`src/rtl/perf_ctrl_pkg.sv`:
```
// perf_ctrl_pkg
// Shared types and constants for the perf_counters command controller:
// command opcodes, FSM state encoding, counter count and counter indices.
package perf_ctrl_pkg;

    localparam int NUM_PERF_COUNTERS = 4;

    localparam logic [1:0] IDX_HIT   = 2'd0;
    localparam logic [1:0] IDX_MISS  = 2'd1;
    localparam logic [1:0] IDX_READ  = 2'd2;
    localparam logic [1:0] IDX_WRITE = 2'd3;

    typedef enum logic [1:0] {
        OP_ENABLE  = 2'b00,
        OP_DISABLE = 2'b01,
        OP_DUMP    = 2'b10,
        OP_CLEAR   = 2'b11
    } cmd_op_e;

    typedef enum logic [1:0] {
        ST_IDLE   = 2'd0,
        ST_STREAM = 2'd1,
        ST_CLEAR  = 2'd2
    } state_e;

endpackage

```
`src/rtl/perf_shadow_bank.sv`:
```
// perf_shadow_bank
// Four-entry capture register holding an atomic snapshot of the counters.
// Ports:
//   clk, reset        clock, asynchronous active-high reset (bank -> 0)
//   load              capture all entries of values on this edge
//   values            packed live counts, entry 0 = hit ... entry 3 = write
//   index             read select
//   data              selected snapshot entry (combinational read)
module perf_shadow_bank
    import perf_ctrl_pkg::*;
#(
    parameter int WIDTH = 32
) (
    input  logic                                         clk,
    input  logic                                         reset,
    input  logic                                         load,
    input  logic [NUM_PERF_COUNTERS-1:0][WIDTH-1:0]      values,
    input  logic [1:0]                                   index,
    output logic [WIDTH-1:0]                             data
);

    logic [NUM_PERF_COUNTERS-1:0][WIDTH-1:0] bank;

    always_ff @(posedge clk or posedge reset) begin
        if (reset) begin
            bank <= '0;
        end else if (load) begin
            bank <= values;
        end
    end

    assign data = bank[index];

endmodule

```
`src/rtl/perf_counter_ctrl.sv`:
```
// perf_counter_ctrl
// Command-driven controller for the four perf counters (hit, miss, read,
// write): gates raw event strobes, issues a one-cycle counter clear, and
// snapshots all counts for streaming out over a valid/ready response port.
// Ports:
//   clk, reset                    clock, asynchronous active-high reset
//   ev_*                          raw event strobes
//   count_*                       gated ticks to the counters
//   counter_clear                 one-cycle clear pulse
//   *_value                       live counts from the counters
//   cmd_valid/cmd_ready/cmd_op    command port (ENABLE, DISABLE, DUMP, CLEAR)
//   rsp_valid/rsp_ready           response handshake
//   rsp_index/rsp_data            snapshot word index and value
//   counting_en                   current enable state
//   busy                          FSM not in IDLE
// Optional (macro PERF_CTRL_OVERFLOW_EN):
//   ovf_flags                     sticky per-counter wrap flags
//   rsp_ovf                       snapshotted wrap flag for rsp_index
//
// state     | meaning
// ST_IDLE   | accepting commands
// ST_STREAM | returning the four snapshot words, index 0..3
// ST_CLEAR  | counter_clear high, all ticks gated, one cycle
module perf_counter_ctrl
    import perf_ctrl_pkg::*;
#(
    parameter int COUNTER_WIDTHS = 32,
    parameter bit RESET_ENABLE   = 1'b1
) (
    input  logic                      clk,
    input  logic                      reset,
    input  logic                      ev_hit,
    input  logic                      ev_miss,
    input  logic                      ev_read,
    input  logic                      ev_write,
    output logic                      count_hit,
    output logic                      count_miss,
    output logic                      count_read,
    output logic                      count_write,
    output logic                      counter_clear,
    input  logic [COUNTER_WIDTHS-1:0] hit_value,
    input  logic [COUNTER_WIDTHS-1:0] miss_value,
    input  logic [COUNTER_WIDTHS-1:0] read_value,
    input  logic [COUNTER_WIDTHS-1:0] write_value,
    input  logic                      cmd_valid,
    output logic                      cmd_ready,
    input  logic [1:0]                cmd_op,
    output logic                      rsp_valid,
    input  logic                      rsp_ready,
    output logic [1:0]                rsp_index,
    output logic [COUNTER_WIDTHS-1:0] rsp_data,
    output logic                      counting_en,
    output logic                      busy
`ifdef PERF_CTRL_OVERFLOW_EN
    ,
    output logic [3:0]                ovf_flags,
    output logic [0:0]                rsp_ovf
`endif
);

    state_e  state;
    cmd_op_e op;
    logic    accept;
    logic    dump_load;
    logic    gate_open;

    assign op        = cmd_op_e'(cmd_op);
    assign cmd_ready = (state == ST_IDLE);
    assign busy      = (state != ST_IDLE);
    assign accept    = cmd_valid & cmd_ready;
    assign dump_load = accept & (op == OP_DUMP);

    // Old counting_en gates events in the accept cycle since it updates on the edge.
    assign gate_open   = counting_en & (state != ST_CLEAR);
    assign count_hit   = ev_hit   & gate_open;
    assign count_miss  = ev_miss  & gate_open;
    assign count_read  = ev_read  & gate_open;
    assign count_write = ev_write & gate_open;

    always_ff @(posedge clk or posedge reset) begin
        if (reset) begin
            state         <= ST_IDLE;
            counting_en   <= RESET_ENABLE;
            counter_clear <= 1'b0;
            rsp_valid     <= 1'b0;
            rsp_index     <= IDX_HIT;
        end else begin
            case (state)
                ST_IDLE: begin
                    if (accept) begin
                        case (op)
                            OP_ENABLE:  counting_en <= 1'b1;
                            OP_DISABLE: counting_en <= 1'b0;
                            OP_DUMP: begin
                                state     <= ST_STREAM;
                                rsp_valid <= 1'b1;
                                rsp_index <= IDX_HIT;
                            end
                            OP_CLEAR: begin
                                state         <= ST_CLEAR;
                                counter_clear <= 1'b1;
                            end
                            default: ;
                        endcase
                    end
                end
                ST_STREAM: begin
                    if (rsp_ready) begin
                        if (rsp_index == IDX_WRITE) begin
                            state     <= ST_IDLE;
                            rsp_valid <= 1'b0;
                            rsp_index <= IDX_HIT;
                        end else begin
                            rsp_index <= rsp_index + 2'd1;
                        end
                    end
                end
                ST_CLEAR: begin
                    state         <= ST_IDLE;
                    counter_clear <= 1'b0;
                end
                default: begin
                    state         <= ST_IDLE;
                    counter_clear <= 1'b0;
                    rsp_valid     <= 1'b0;
                end
            endcase
        end
    end

    perf_shadow_bank #(
        .WIDTH (COUNTER_WIDTHS)
    ) u_shadow (
        .clk    (clk),
        .reset  (reset),
        .load   (dump_load),
        .values ({write_value, read_value, miss_value, hit_value}),
        .index  (rsp_index),
        .data   (rsp_data)
    );

`ifdef PERF_CTRL_OVERFLOW_EN
    logic [3:0] ovf_set;
    logic [3:0] shadow_ovf;

    // A counter at all-ones with a tick this cycle wraps on the next edge.
    assign ovf_set = {count_write & (write_value == '1),
                      count_read  & (read_value  == '1),
                      count_miss  & (miss_value  == '1),
                      count_hit   & (hit_value   == '1)};

    always_ff @(posedge clk or posedge reset) begin
        if (reset) begin
            ovf_flags  <= '0;
            shadow_ovf <= '0;
        end else begin
            // Clear wins over a simultaneous set.
            if (accept && (op == OP_CLEAR)) begin
                ovf_flags <= '0;
            end else begin
                ovf_flags <= ovf_flags | ovf_set;
            end
            if (dump_load) begin
                shadow_ovf <= ovf_flags;
            end
        end
    end

    assign rsp_ovf = shadow_ovf[rsp_index];
`endif

endmodule

```
`config.mk`:
```
export PLATFORM = asap7
export DESIGN_NAME = perf_counter_ctrl
export DESIGN_NICKNAME = d
export VERILOG_FILES = /design/src/rtl/perf_ctrl_pkg.sv /design/src/rtl/perf_shadow_bank.sv /design/src/rtl/perf_counter_ctrl.sv
export SDC_FILE = /design/constraint.sdc
export NUM_CORES = 1
export LEC_CHECK = 0
export BUFFER_PORTS_ARGS = -buffer_cell BUFx2_ASAP7_75t_R
export CORE_ASPECT_RATIO = 0.7
export CORE_MARGIN = 0.75
export CORE_UTILIZATION = 45
export CORNER = BC
export DETAILED_ROUTE_END_ITERATION = 10
export PLACE_DENSITY = 0.69
export SYNTH_ARGS = -nofsm -noshare
export SYNTH_HDL_FRONTEND = slang
export SYNTH_SLANG_ARGS = --single-unit
```
`constraint.sdc`:
```
# times in ps, capacitances in fF
create_clock -name clk -period 1110 [get_ports clk]
set_input_delay 55.5 -clock clk [delete_from_list [all_inputs] [get_ports clk]]
set_output_delay 55.5 -clock clk [all_outputs]
set_load 10 [all_outputs]
```
Word-level counts from Yosys, hierarchy flattened. Index checks and enable logic that the tools add are counted.

Add/subtract/negate cells: 1. Order comparisons: 1. Equal/unequal tests: 13. Multiplexer cells: 21. Bitwise logic cells: 9. Reduce and logical (&&, ||, !) cells: 10.

Operators by type and width (count): $bmux 32 s2 (1); $mux 32 (1); $mux 2 (7); $pmux 2 s2 (3); $eq 2x2->1 const B (4); $reduce_and 4->1 (2); $and 1x1->1 (7); $mux 1 (6); $ne 2x1->1 const B (3); $ne 2x2->1 const B (3); $reduce_and 3->1 (2); $reduce_bool 2->1 (3); $reduce_and 5->1 (1); $eq 2x1->1 const B (2); $logic_not 2->1 (2); $pmux 1 s2 (2); $lt 2x3->1 const B (1); $ne 3x1->1 const B (1); $pmux 1 s3 (1); $add 2x1->2 const B (1); $not 1->1 (2).

Register bits: 135. Input port bits: 138. Word-level logic and storage cells: 64.

Depth between registers and ports, before layout. Gate-level depths: netlist of run 1.

Depth in word-level cells: 4. Mapped depth: 8. Mapped depth without buffers: 4.

Cells and area by module. From an unflattened synthesis of run 1, not the netlist that was laid out.

Cells, all modules: 714. Area total of the unflattened synthesis: 102.512 µm².

By module, submodules not included: perf_shadow_bank (times used 1, cells each 660, area an instance 95.732 µm²); perf_counter_ctrl (times used 1, cells each 54, area an instance 6.780 µm²).

Worst setup path after synthesis of run 1. No wires, ideal clock.

Path type: flip-flop to output port. Start point: reg rsp_index[1]. End point: out rsp_data[23]. Arrival time: 182.4 ps. Setup slack: 872.1 ps. Cell stages (with the launch flop): 6. Buffers on the path: 2. Path through: DFFASRHQNx1 > BUFx2 > INVx1 > BUFx2 > OA211x2 > AO21x1.

Longest elaborated chain between the ends: 2.

RTL lines: start: declaration (line perf_counter_ctrl.sv:50) `output logic [1:0] rsp_index,`; start signal: assignment (line perf_counter_ctrl.sv:114) `rsp_index <= rsp_index + 2'd1;`; $bmux 32 s2 (line perf_shadow_bank.sv:32) `assign data = bank[index];`; $mux 32 (implied by the code) (line perf_shadow_bank.sv:32); end: declaration (line perf_counter_ctrl.sv:51) `output logic [COUNTER_WIDTHS-1:0] rsp_data,`.

No other way between the ends. The select of a mux whose other input is x is not followed.

Worst setup path after layout of run 1.
Start point: reg state[1]. End point: reg u_shadow.bank[34] in the netlist's numbering.

Longest elaborated chain between the ends: 3.

RTL lines: start: declaration (line perf_counter_ctrl.sv:61) `state_e state;`; start signal: assignment (line perf_counter_ctrl.sv:82) `state <= ST_IDLE;`; start signal: assignment (line perf_counter_ctrl.sv:95) `state <= ST_STREAM;`; start signal: assignment (line perf_counter_ctrl.sv:100) `state <= ST_CLEAR;`; $logic_not 2->1 (line perf_counter_ctrl.sv:68) `assign cmd_ready = (state == ST_IDLE);`; $and 1x1->1 (line perf_counter_ctrl.sv:70) `assign accept = cmd_valid & cmd_ready;`; $and 1x1->1 (line perf_counter_ctrl.sv:71) `assign dump_load = accept & (op == OP_DUMP);`; end signal: assignment (line perf_shadow_bank.sv:28) `bank <= values;`; end: declaration (line perf_shadow_bank.sv:22) `logic [NUM_PERF_COUNTERS-1:0][WIDTH-1:0] bank;`.

No other way between the ends. A chain may end at the register's enable or synchronous reset.

==> results.toml, run 1 <==
[yosys]
synth_cell_types = 22
netlist_instances = 676
ys_warn_count = 1
netlist_area_um2 = 101
seq_area_frac_synth_pct = 50.6
synth.ff_latch_count = 135
synth_area_per_cell_um2 = 0.150

[power]
p_leak_nw = 60.4
p_per_area_nw_per_um2 = 10000
p_total_mw = 1.24
peakVddDrop_mv = 2.36

[sta]
hold_viol = 0
relSlewSlack_pct = 17.4
tns_ps = 0
tightest_slew_ps = 264
drv_slew = 0
setup_slack_ps = 552
max_freq_mhz = 1790
period_share_pct = 50.3
fin_crit_ps = 558
setup_violations = 0
holdWs_ps = 4.46
skew_ps = 4.24
rsz0062_at_grt = "no"

[status]
outcome = "complete, no violations"

[grt]
grt_max_degree = 124
grt_pass1_wl_um = 3560
gr-usage-all-layers_pct = 10.6
grt_pass1_vias = 6778
grt_overflow = 0

[placed_design]
hpwl_um = 1570
port_buffers = 180
post-place-ws_ps = 606
gp_congestion = 0.589

[layout]
drive_above_1_share_pct = 43.3
mostFrequentLayoutCells = "181 x BUFx2, 135 x DFFASRHQNx1, 135 x TIEHIx1, 132 x OA21x2, 130 x NAND2x1"
syn2layout_area_growth_pct = 22.3
finish.utilization_pct = 55.7
layout_commonest_cell = "BUFx2"
final_nets = 1100
num_antenna_cells = 0
fillCellCount = 1245

[drt]
wl_per_cell_um = 2.19
drt_wl_total_um = 2340
antenna_left = 0
detail_route.drc_violations = 0
drt-initial-drc-count = 183
dr_total_vias = 7373
drtPass1Iterations = 4
vias_per_cell = 6.91

[clock_network]
insertion_delay_ps = 64
clk_pin_slew_ps = 14
cts_root_buf = "BUFx4"
htree_num_levels = 4
cts_setup_buffers = 0
cts_tree = "built"
cts_sinks = 135
clockBufferDepth = 2
numCtsBuffers = 17

[critical_path]
cp_slowest_cell = "AND4x1"
cp_cell_sequence = "AND4x1, NAND2x2, BUFx6f, BUFx3, NAND2x1, OA21x2"
cp.arrival_ps = 606
max_stage_delay_ps = 107
critPathMaxFanout = 123
path_delay_family = "simple AND/OR/NAND/NOR gates"
critPathLaunchType = "flop"
worstPathRequired_ps = 1158
crit_path_end_kind = "flop"
path_buf_inv = 2
crit_type = "flop to flop"

[floorplanning]
start_util_pct = 45.6
die_area_um2 = 273
die_y_um = 14.0
io_pins = 181
row_count = 46
core_area_um2 = 222
die_w_um = 19.4

[flow_run]
drv_cap = 0

[min_path]
holdCritPathClass = "input pin to flop"
[per-layer routing]
layer | up-vias | share of wire (%) | global-route usage (%) | wire length (um)
M2 | 3970 | 38 | 25.7 | 899
M3 | 580 | 44 | 18.7 | 1040
M4 | 128 | 13 | 4.66 | 307
M6 | 0 | 0 | 0 | 0
M5 | 2 | 4.0 | 3.46 | 94
M1 | 2693 | - | - | -
M7 | - | 0 | 0 | 0
[area by class of cell]
class / instances / area, um2 / share of cell area (%)
Clock buffer: 17 / 3.37 / 2.72
Clock inverter: 15 / 2.04 / 1.65
Inverter: 44 / 1.95 / 1.58
Multi-Input combinational cell: 442 / 42.8 / 34.6
Sequential cell: 135 / 51.2 / 41.4
Tap cell: 92 / 2.68 / 2.17
Tie cell: 135 / 5.90 / 4.77
Timing Repair Buffer: 187 / 13.8 / 11.2
[sequential cells by signal (all words and copies together), names as in the netlist]
| name | flops |
|---|---|
| counting_en | 1 |
| rsp_index | 2 |
| rsp_valid | 1 |
| state | 2 |
| u_shadow.bank | 128 |
| counter_clear | 1 |
[path summary, 6_finish.rpt]
path                                                    start                            end  slack [ps]  cells after the start
max in group asynchronous                               reset  u_shadow.bank[28]$_DFFE_PP0P_         938                      3
worst min-delay path                            miss_value[3]  u_shadow.bank[35]$_DFFE_PP0P_           4                      2
min in group asynchronous                               reset  u_shadow.bank[44]$_DFFE_PP0P_          17                      2
worst max register to register           state[1]$_DFFE_PP0P_  u_shadow.bank[34]$_DFFE_PP0P_         552                      6
worst min register to register  u_shadow.bank[55]$_DFFE_PP0P_  u_shadow.bank[55]$_DFFE_PP0P_          48                      2
worst max-delay path                     state[1]$_DFFE_PP0P_  u_shadow.bank[34]$_DFFE_PP0P_         552                      6
[synthesized netlist by cell type]
cell type	count	area (um2)
AND2x2	5	0.437
AND4x1	5	0.510
AO21x1	65	5.69
AO22x1	1	0.131
AO32x1	1	0.117
AOI21x1	1	0.117
BUFx12f	5	1.31
BUFx2	28	2.04
BUFx3	20	1.75
BUFx6f	1	0.146
DFFASRHQNx1	135	51.2
INVx1	44	1.92
NAND2x1	130	11.4
NAND2x2	1	0.146
OA211x2	32	3.73
OA21x2	132	13.5
OAI21x1	33	3.85
OAI22x1	1	0.146
OR2x2	32	2.80
OR3x1	2	0.175
OR4x1	1	0.102
TIEHIx1	1	0.0437
[what timing repair did]
| item | CTS | global route |
|---|---|---|
| resized for setup | 0 | 0 |
| hold endpoints to repair | 0 | 1 |
| hold buffers | 0 | 1 |
[worst register-to-register path, stage by stage (launching register included)]
cell and delay (ps):
DFFASRHQNx1 63, AND4x1 108, NAND2x2 108, BUFx6f 51
BUFx3 134, NAND2x1 60, OA21x2 19
[per-stage QoR]
stage                     cells  cell area, um2
after global placement     1034             118
after detailed placement   1034             118
after floorplan             810             107
after global routing       1067             124
after CTS                  1066             124
final                      1067             124
[power breakdown]
| part | switching [mW] | leakage, nW | total (mW) | internal [mW] |
|---|---|---|---|---|
| Combinational | 0.358 | 39.4 | 0.649 | 0.291 |
| Sequential | 0.0758 | 16.6 | 0.409 | 0.333 |
| Clock | 0.0884 | 4.30 | 0.183 | 0.0944 |
| Total | 0.522 | 60.4 | 1.24 | 0.718 |
[cells by family (layout without fill, tap and decap cells)]
family	after synthesis	count (layout)	share of synthesized area (%)
AO/OA/AOI/OAI	266	266	26.9
AND/OR/NAND/NOR	176	176	15.4
flip-flops	135	135	50.6
buffers and inverters	98	263	7.09
other	1	135	0.0432
(Power assumes the default switching activity.)
==> run 2: changes to the inputs <==
ABC_AREA = 1   (was not set)
PLACE_DENSITY = 0.7   (was 0.69)
clock period = 520 ps   (was 1110 ps; I/O delays follow)
==> run 2 against run 1 <==
Effect of this change: design area is 16% higher; sequential cell count stayed put; total power increased by 94%; sequential power up 93%; combinational power increased by 86%; register-to-register slack got worse by 360 ps; final cell count up 26%; sequential share of layout area fell by 5.8 points; clock skew is 1.0 ps lower; critical endpoint is now u_shadow.bank[87]$_DFFE_PP0P_.
==> results.toml, run 2 <==
[status]
outcome = "complete, no violations"

[sta]
holdWs_ps = 1.18
rsz0062_at_grt = "no"
max_freq_mhz = 3010
setup_violations = 0
skew_ps = 3.20
fin_crit_ps = 333
relSlewSlack_pct = 33.7
setup_slack_ps = 187
tightest_slew_ps = 212
hold_viol = 0
period_share_pct = 64.0
drv_slew = 0
tns_ps = 0

[floorplanning]
die_w_um = 19.2
row_count = 45
die_area_um2 = 268
die_y_um = 13.9
core_area_um2 = 215
start_util_pct = 46.0
io_pins = 181

[drt]
wl_m3_um = 1170
dr_wl_m4_um = 295
drtPass1Iterations = 3
m2Wirelength_um = 983
dr_total_vias = 8758
antenna_left = 0
detail_route.drc_violations = 0
vias_per_cell = 6.50
wl_per_cell_um = 1.88
drt-initial-drc-count = 210
drt_wl_total_um = 2540

[placed_design]
post-place-ws_ps = 210
port_buffers = 180
place_inst = 1018
gp_congestion = 0.571
dpl_cell_area_um2 = 117
hpwl_um = 1560

[grt]
m3_usage_pct = 20.3
grt_pass1_wl_um = 3820
gr-usage-m4_pct = 4.02
use_m2_pct = 28.8
gr-usage-all-layers_pct = 11.3
grt_overflow = 0
grt_max_degree = 81
grt_most_used_layer = "M2"
grt_pass1_vias = 7804

[layout]
multi_input_area_um2 = 42.3
fillCellCount = 1075
syn2layout_area_growth_pct = 45.2
finish.utilization_pct = 66.8
final_nets = 1387
largest_reg_flops = 128
largestRegisters = "u_shadow.bank: 128 flops, rsp_index: 2 flops, state: 2 flops"
fin_cells = 1347
drive_above_1_share_pct = 52.5
regArea_um2 = 51.2
design_area_um2 = 144
largest-register = "u_shadow.bank"
num_antenna_cells = 0
mostFrequentLayoutCells = "484 x BUFx2, 165 x NAND2x1, 135 x DFFASRHQNx1, 135 x TIEHIx1, 132 x AO21x1"
layout_commonest_cell = "BUFx2"

[yosys]
netlist_area_um2 = 99.1
ys_warn_count = 1
synthTopCellsByCount = "165 x NAND2x1, 135 x DFFASRHQNx1, 132 x AO21x1"
synth_area_leader_cell = "DFFASRHQNx1"
synthMostInstantiatedCell = "NAND2x1"
synthFlopType = "DFFASRHQNx1"
seq_area_frac_synth_pct = 51.6
async_reset_ff_share_pct = 100
netlist_instances = 653
yosys.area.top_type_share_pct = 51.6
synth_area_leaders = "DFFASRHQNx1 52%, NAND2x1 15%, OA21x2 13%, AO21x1 12%, BUFx2 1.8%"
synth_area_per_cell_um2 = 0.152
synth_cell_types = 20
synth.ff_latch_count = 135

[critical_path]
r2r_start = "state[1]$_DFFE_PP0P_"
cpMostUsedCell = "NAND2x2"
worstPathRequired_ps = 568
r2r-end = "u_shadow.bank[87]$_DFFE_PP0P_"
crit_path_end_kind = "flop"
crit_end = "u_shadow.bank[87]$_DFFE_PP0P_"
path_delay_family = "simple AND/OR/NAND/NOR gates"
r2r_slack_ps = 187
critPathLaunchType = "flop"
critPathMaxFanout = 55
max_stage_delay_ps = 81
crit_type = "flop to flop"
path_depth = 6
path_buf_inv = 2
worstSetupStartpoint = "state[1]$_DFFE_PP0P_"
cp.arrival_ps = 381
cp_slowest_cell = "NAND2x2"
reg2reg_depth = 6
cp_cell_sequence = "NAND2x2, NOR2x2, NAND2x2, BUFx3, OA21x2, BUFx2"

[flow_run]
drv_cap = 0

[power]
p_per_area_nw_per_um2 = 16700
p_switching_uw = 961
power.share.clock_pct = 16.8
netSwitchingFraction_pct = 40.0
internal-power_mw = 1.44
pwr-share-comb_pct = 50.4
seq_power_share_pct = 32.8
p_total_mw = 2.40
peakVddDrop_mv = 3.90
p_leak_nw = 74.6

[clock_network]
insertion_delay_ps = 62
cts_setup_buffers = 0
clk_pin_slew_ps = 11
cts_root_buf = "BUFx4"
htree_num_levels = 4
cts_tree = "built"
cts_sinks = 135
clockBufferDepth = 2
numCtsBuffers = 17

[min_path]
holdCritPathClass = "input pin to flop"
## run 2: cell count changes in the layout (fill, tap and decap cells not counted), sizes merged, moves of 5 or more
cell | before | now
AO21 | 65 | 132
OAI21 | 33 | 5
OA211 | 32 | 4
INV | 56 | 15
AND2 | 5 | 0
AND4 | 5 | 0
BUF | 204 | 519
OR2 | 32 | 0
NAND2 | 131 | 167
NOR2 | 0 | 7
## run 2: timing repair
item	CTS	global route
hold buffers	211	91
gates resized for setup	0	0
hold endpoints to repair	133	60
## run 2: kinds of logic (layout without fill, tap and decap cells)
family / Yosys count / count (layout) / synth area share, %
compound gates: 273 / 273 / 26.3
flops: 135 / 135 / 51.6
buf+inv: 64 / 534 / 5.59
simple gates: 180 / 180 / 16.4
other cells: 1 / 135 / 0.0441
## run 2: worst reg2reg max path: stages, from the launching register on
cell	delay, ps
DFFASRHQNx1	76
NAND2x2	33
NOR2x2	17
NAND2x2	81
BUFx3	64
OA21x2	35
BUFx2	13
## run 2: cell type report
| cell class | count | area share (%) |
|---|---|---|
| Timing Repair Buffer | 494 | 25.2 |
| Inverter | 13 | 0.426 |
| Clock buffer | 25 | 3.29 |
| Clock inverter | 2 | 0.101 |
| Tie cell | 135 | 4.11 |
| Multi-Input combinational cell | 453 | 29.4 |
| Sequential cell | 135 | 35.6 |
| Tap cell | 90 | 1.82 |
## run 2: worst min path at each step
stage	to	start	cells after the start	slack (ps)
3_5_place_dp	rsp_valid$_DFFE_PP0P_	rsp_valid$_DFFE_PP0P_	1	39
5_1_grt	u_shadow.bank[12]$_DFFE_PP0P_	hit_value[12]	4	-0.4
4_1_cts	u_shadow.bank[87]$_DFFE_PP0P_	read_value[23]	2	-22
3_3_place_gp	rsp_valid$_DFFE_PP0P_	rsp_valid$_DFFE_PP0P_	1	39
6_report	u_shadow.bank[75]$_DFFE_PP0P_	read_value[11]	4	1
2_1_floorplan	u_shadow.bank[0]$_DFFE_PP0P_	hit_value[0]	1	31
## run 2: power groups by stage
stage	clock, mW	combinational (mW)	sequential (mW)
after floorplan	0	0.977	0.781
after global placement	0	1.13	0.793
after detailed placement	0	1.14	0.791
after CTS	0.404	1.19	0.786
after global routing	0.417	1.25	0.797
final	0.403	1.21	0.788
## run 2: routing by layer
metal | up-vias | part of all wire [%]
M4 | 129 | 12
M5 | 0 | 3.5
M2 | 4719 | 39
M6 | 0 | 0
M7 | - | 0
M1 | 3241 | -
M3 | 669 | 46
==> run 3: changes to the inputs <==
PLACE_DENSITY = 0.72   (was 0.7)
clock period = 300 ps   (was 520 ps; I/O delays follow)
==> run 3 against run 2 <==
Effect of this change: the run now ends with setup timing unresolved; sequential share of layout area down 3.0 points; clock power up 83%; sequential power up 75%; highest routed layer unchanged; design area up 9.1%; final cell count up 13%; largest cell class unchanged; total power up 89%.
==> results.toml, run 3 (synthesis results as in run 2) <==
[status]
outcome = "complete, but fails checks"
violations = "setup timing"

[floorplanning]
die_y_um = 13.9
row_count = 45
core_area_um2 = 215
die_area_um2 = 268
io_pins = 181
start_util_pct = 46.0
die_w_um = 19.2

[sta]
fin_crit_ps = 301
relSlewSlack_pct = 48.5
period_share_pct = 100
skew_ps = 4.42
max_freq_mhz = 3320
tightest_slew_ps = 165
drv_slew = 0
setup_violations = 2
setup_slack_ps = -0.883
hold_viol = 0

[min_path]
holdCritPathClass = "input pin to flop"
min_path_cells = 5

[clock_network]
cts_setup_buffers = 0
numCtsBuffers = 17
htree_num_levels = 4
cts_root_buf = "BUFx4"
cts_tree = "built"
clk_pin_slew_ps = 13
clockBufferDepth = 2
cts_sinks = 135
insertion_delay_ps = 63

[layout]
syn2layout_area_growth_pct = 58.3
num_antenna_cells = 0
largest-register = "u_shadow.bank"
design_area_um2 = 157
largestRegisters = "u_shadow.bank: 128 flops, rsp_index: 2 flops, state: 2 flops"
largest_reg_flops = 128
final_nets = 1556
fin_cells = 1521
drive_above_1_share_pct = 58.3
fillCellCount = 1015
mostFrequentLayoutCells = "648 x BUFx2, 165 x NAND2x1, 135 x DFFASRHQNx1, 135 x TIEHIx1, 132 x AO21x1"
layout_commonest_cell = "BUFx2"

[placed_design]
gp_congestion = 0.577
place_inst = 1022
hpwl_um = 1680
port_buffers = 180
dpl_cell_area_um2 = 118

[critical_path]
reg2reg_depth = 6
critPathMaxFanout = 66
cp.arrival_ps = 286
r2r_slack_ps = 39
crit_type = "flop to primary output"
critPathLaunchType = "flop"
crit_path_end_kind = "primary output"
worstPathRequired_ps = 285

[power]
netSwitchingFraction_pct = 40.0
seq_power_share_pct = 30.3
p_switching_mw = 1.81
power.share.clock_pct = 16.3
peakVddDrop_mv = 8.00
p_per_area_nw_per_um2 = 28900
internal-power_mw = 2.72
p_leak_nw = 84.1
pwr-share-comb_pct = 53.4

[drt]
drt-initial-drc-count = 241
drt_wl_total_um = 2920
detail_route.drc_violations = 0
antenna_left = 0
drtPass1Iterations = 3
vias_per_cell = 6.43
wl_per_cell_um = 1.92
dr_total_vias = 9783

[grt]
grt_pass1_wl_um = 3970
grt_overflow = 0
grt_pass1_vias = 7859
grt_max_degree = 67
gr-usage-all-layers_pct = 11.9

[flow_run]
drv_cap = 0
## run 3: changes by cell type in the layout (fill, tap and decap cells not counted), sizes merged
cell	before	now
BUF	519	686
INV	15	22
## run 3: layout make-up
| cell class | instances | area, um2 | area share, % |
|---|---|---|---|
| Sequential cell | 135 | 51.2 | 32.6 |
| Clock inverter | 9 | 0.729 | 0.465 |
| Tie cell | 135 | 5.90 | 3.76 |
| Clock buffer | 23 | 4.61 | 2.94 |
| Timing Repair Buffer | 663 | 48.9 | 31.2 |
| Tap cell | 90 | 2.62 | 1.67 |
| Inverter | 13 | 0.612 | 0.390 |
| Multi-Input combinational cell | 453 | 42.3 | 27.0 |
## run 3: what timing repair did
| action | 4_1_cts | 5_1_grt |
|---|---|---|
| resized for setup | 0 | 0 |
| endpoints found under the hold margin | 176 | 160 |
| hold buffers | 213 | 254 |
## run 3: path summary, 6_finish.rpt
kind / endpoint / start
setup reg to reg: u_shadow.bank[97]$_DFFE_PP0P_ / state[0]$_DFFE_PP0P_
setup / recovery: rsp_data[11] / rsp_index[0]$_DFFE_PP0P_
max in group asynchronous: u_shadow.bank[18]$_DFFE_PP0P_ / reset
min in group asynchronous: u_shadow.bank[23]$_DFFE_PP0P_ / reset
hold / removal: u_shadow.bank[92]$_DFFE_PP0P_ / read_value[28]
hold reg to reg: rsp_valid$_DFFE_PP0P_ / rsp_valid$_DFFE_PP0P_
## run 3: worst max-delay path, cell delays in order, from the launching register on
cell and delay (ps):
DFFASRHQNx1 45, BUFx3 50, AO21x1 35, AO21x1 20, NAND2x1 11, BUFx2 27
## run 3: routing by layer
metal / vias to the layer above / GRT usage (%) / share of wire, % / routed length [um]
M2: 5207 / 31.3 / 37 / 1080
M1: 3584 / - / - / -
M7: - / 0 / 0 / 0
M6: 0 / 0 / 0 / 0
M3: 857 / 20.2 / 47 / 1360
M5: 0 / 3.07 / 3.4 / 99
M4: 135 / 4.49 / 13 / 380
## run 3: metrics by stage
step                      power, mW  TNS (ps)  hold slack, ps  setup WS, ps  utilization (%)
final                          4.53     -1.27            1.69        -0.883             72.9
after global routing           4.65     -7.60          -0.565         -3.50             72.9
after CTS                      4.30         0           -34.9          19.4             64.3
after global placement         3.35         0            31.4          79.7             54.6
after detailed placement       3.37         0            31.4          78.4             54.6
after floorplan                3.04         0            19.9           101                -
## run 3: power by group through the flow
stage	combinational (mW)	sequential (mW)	clock (mW)
6_report	2.42	1.38	0.739
3_3_place_gp	1.97	1.38	0
2_1_floorplan	1.69	1.35	0
3_5_place_dp	1.99	1.38	0
5_1_grt	2.50	1.39	0.767
4_1_cts	2.19	1.37	0.741
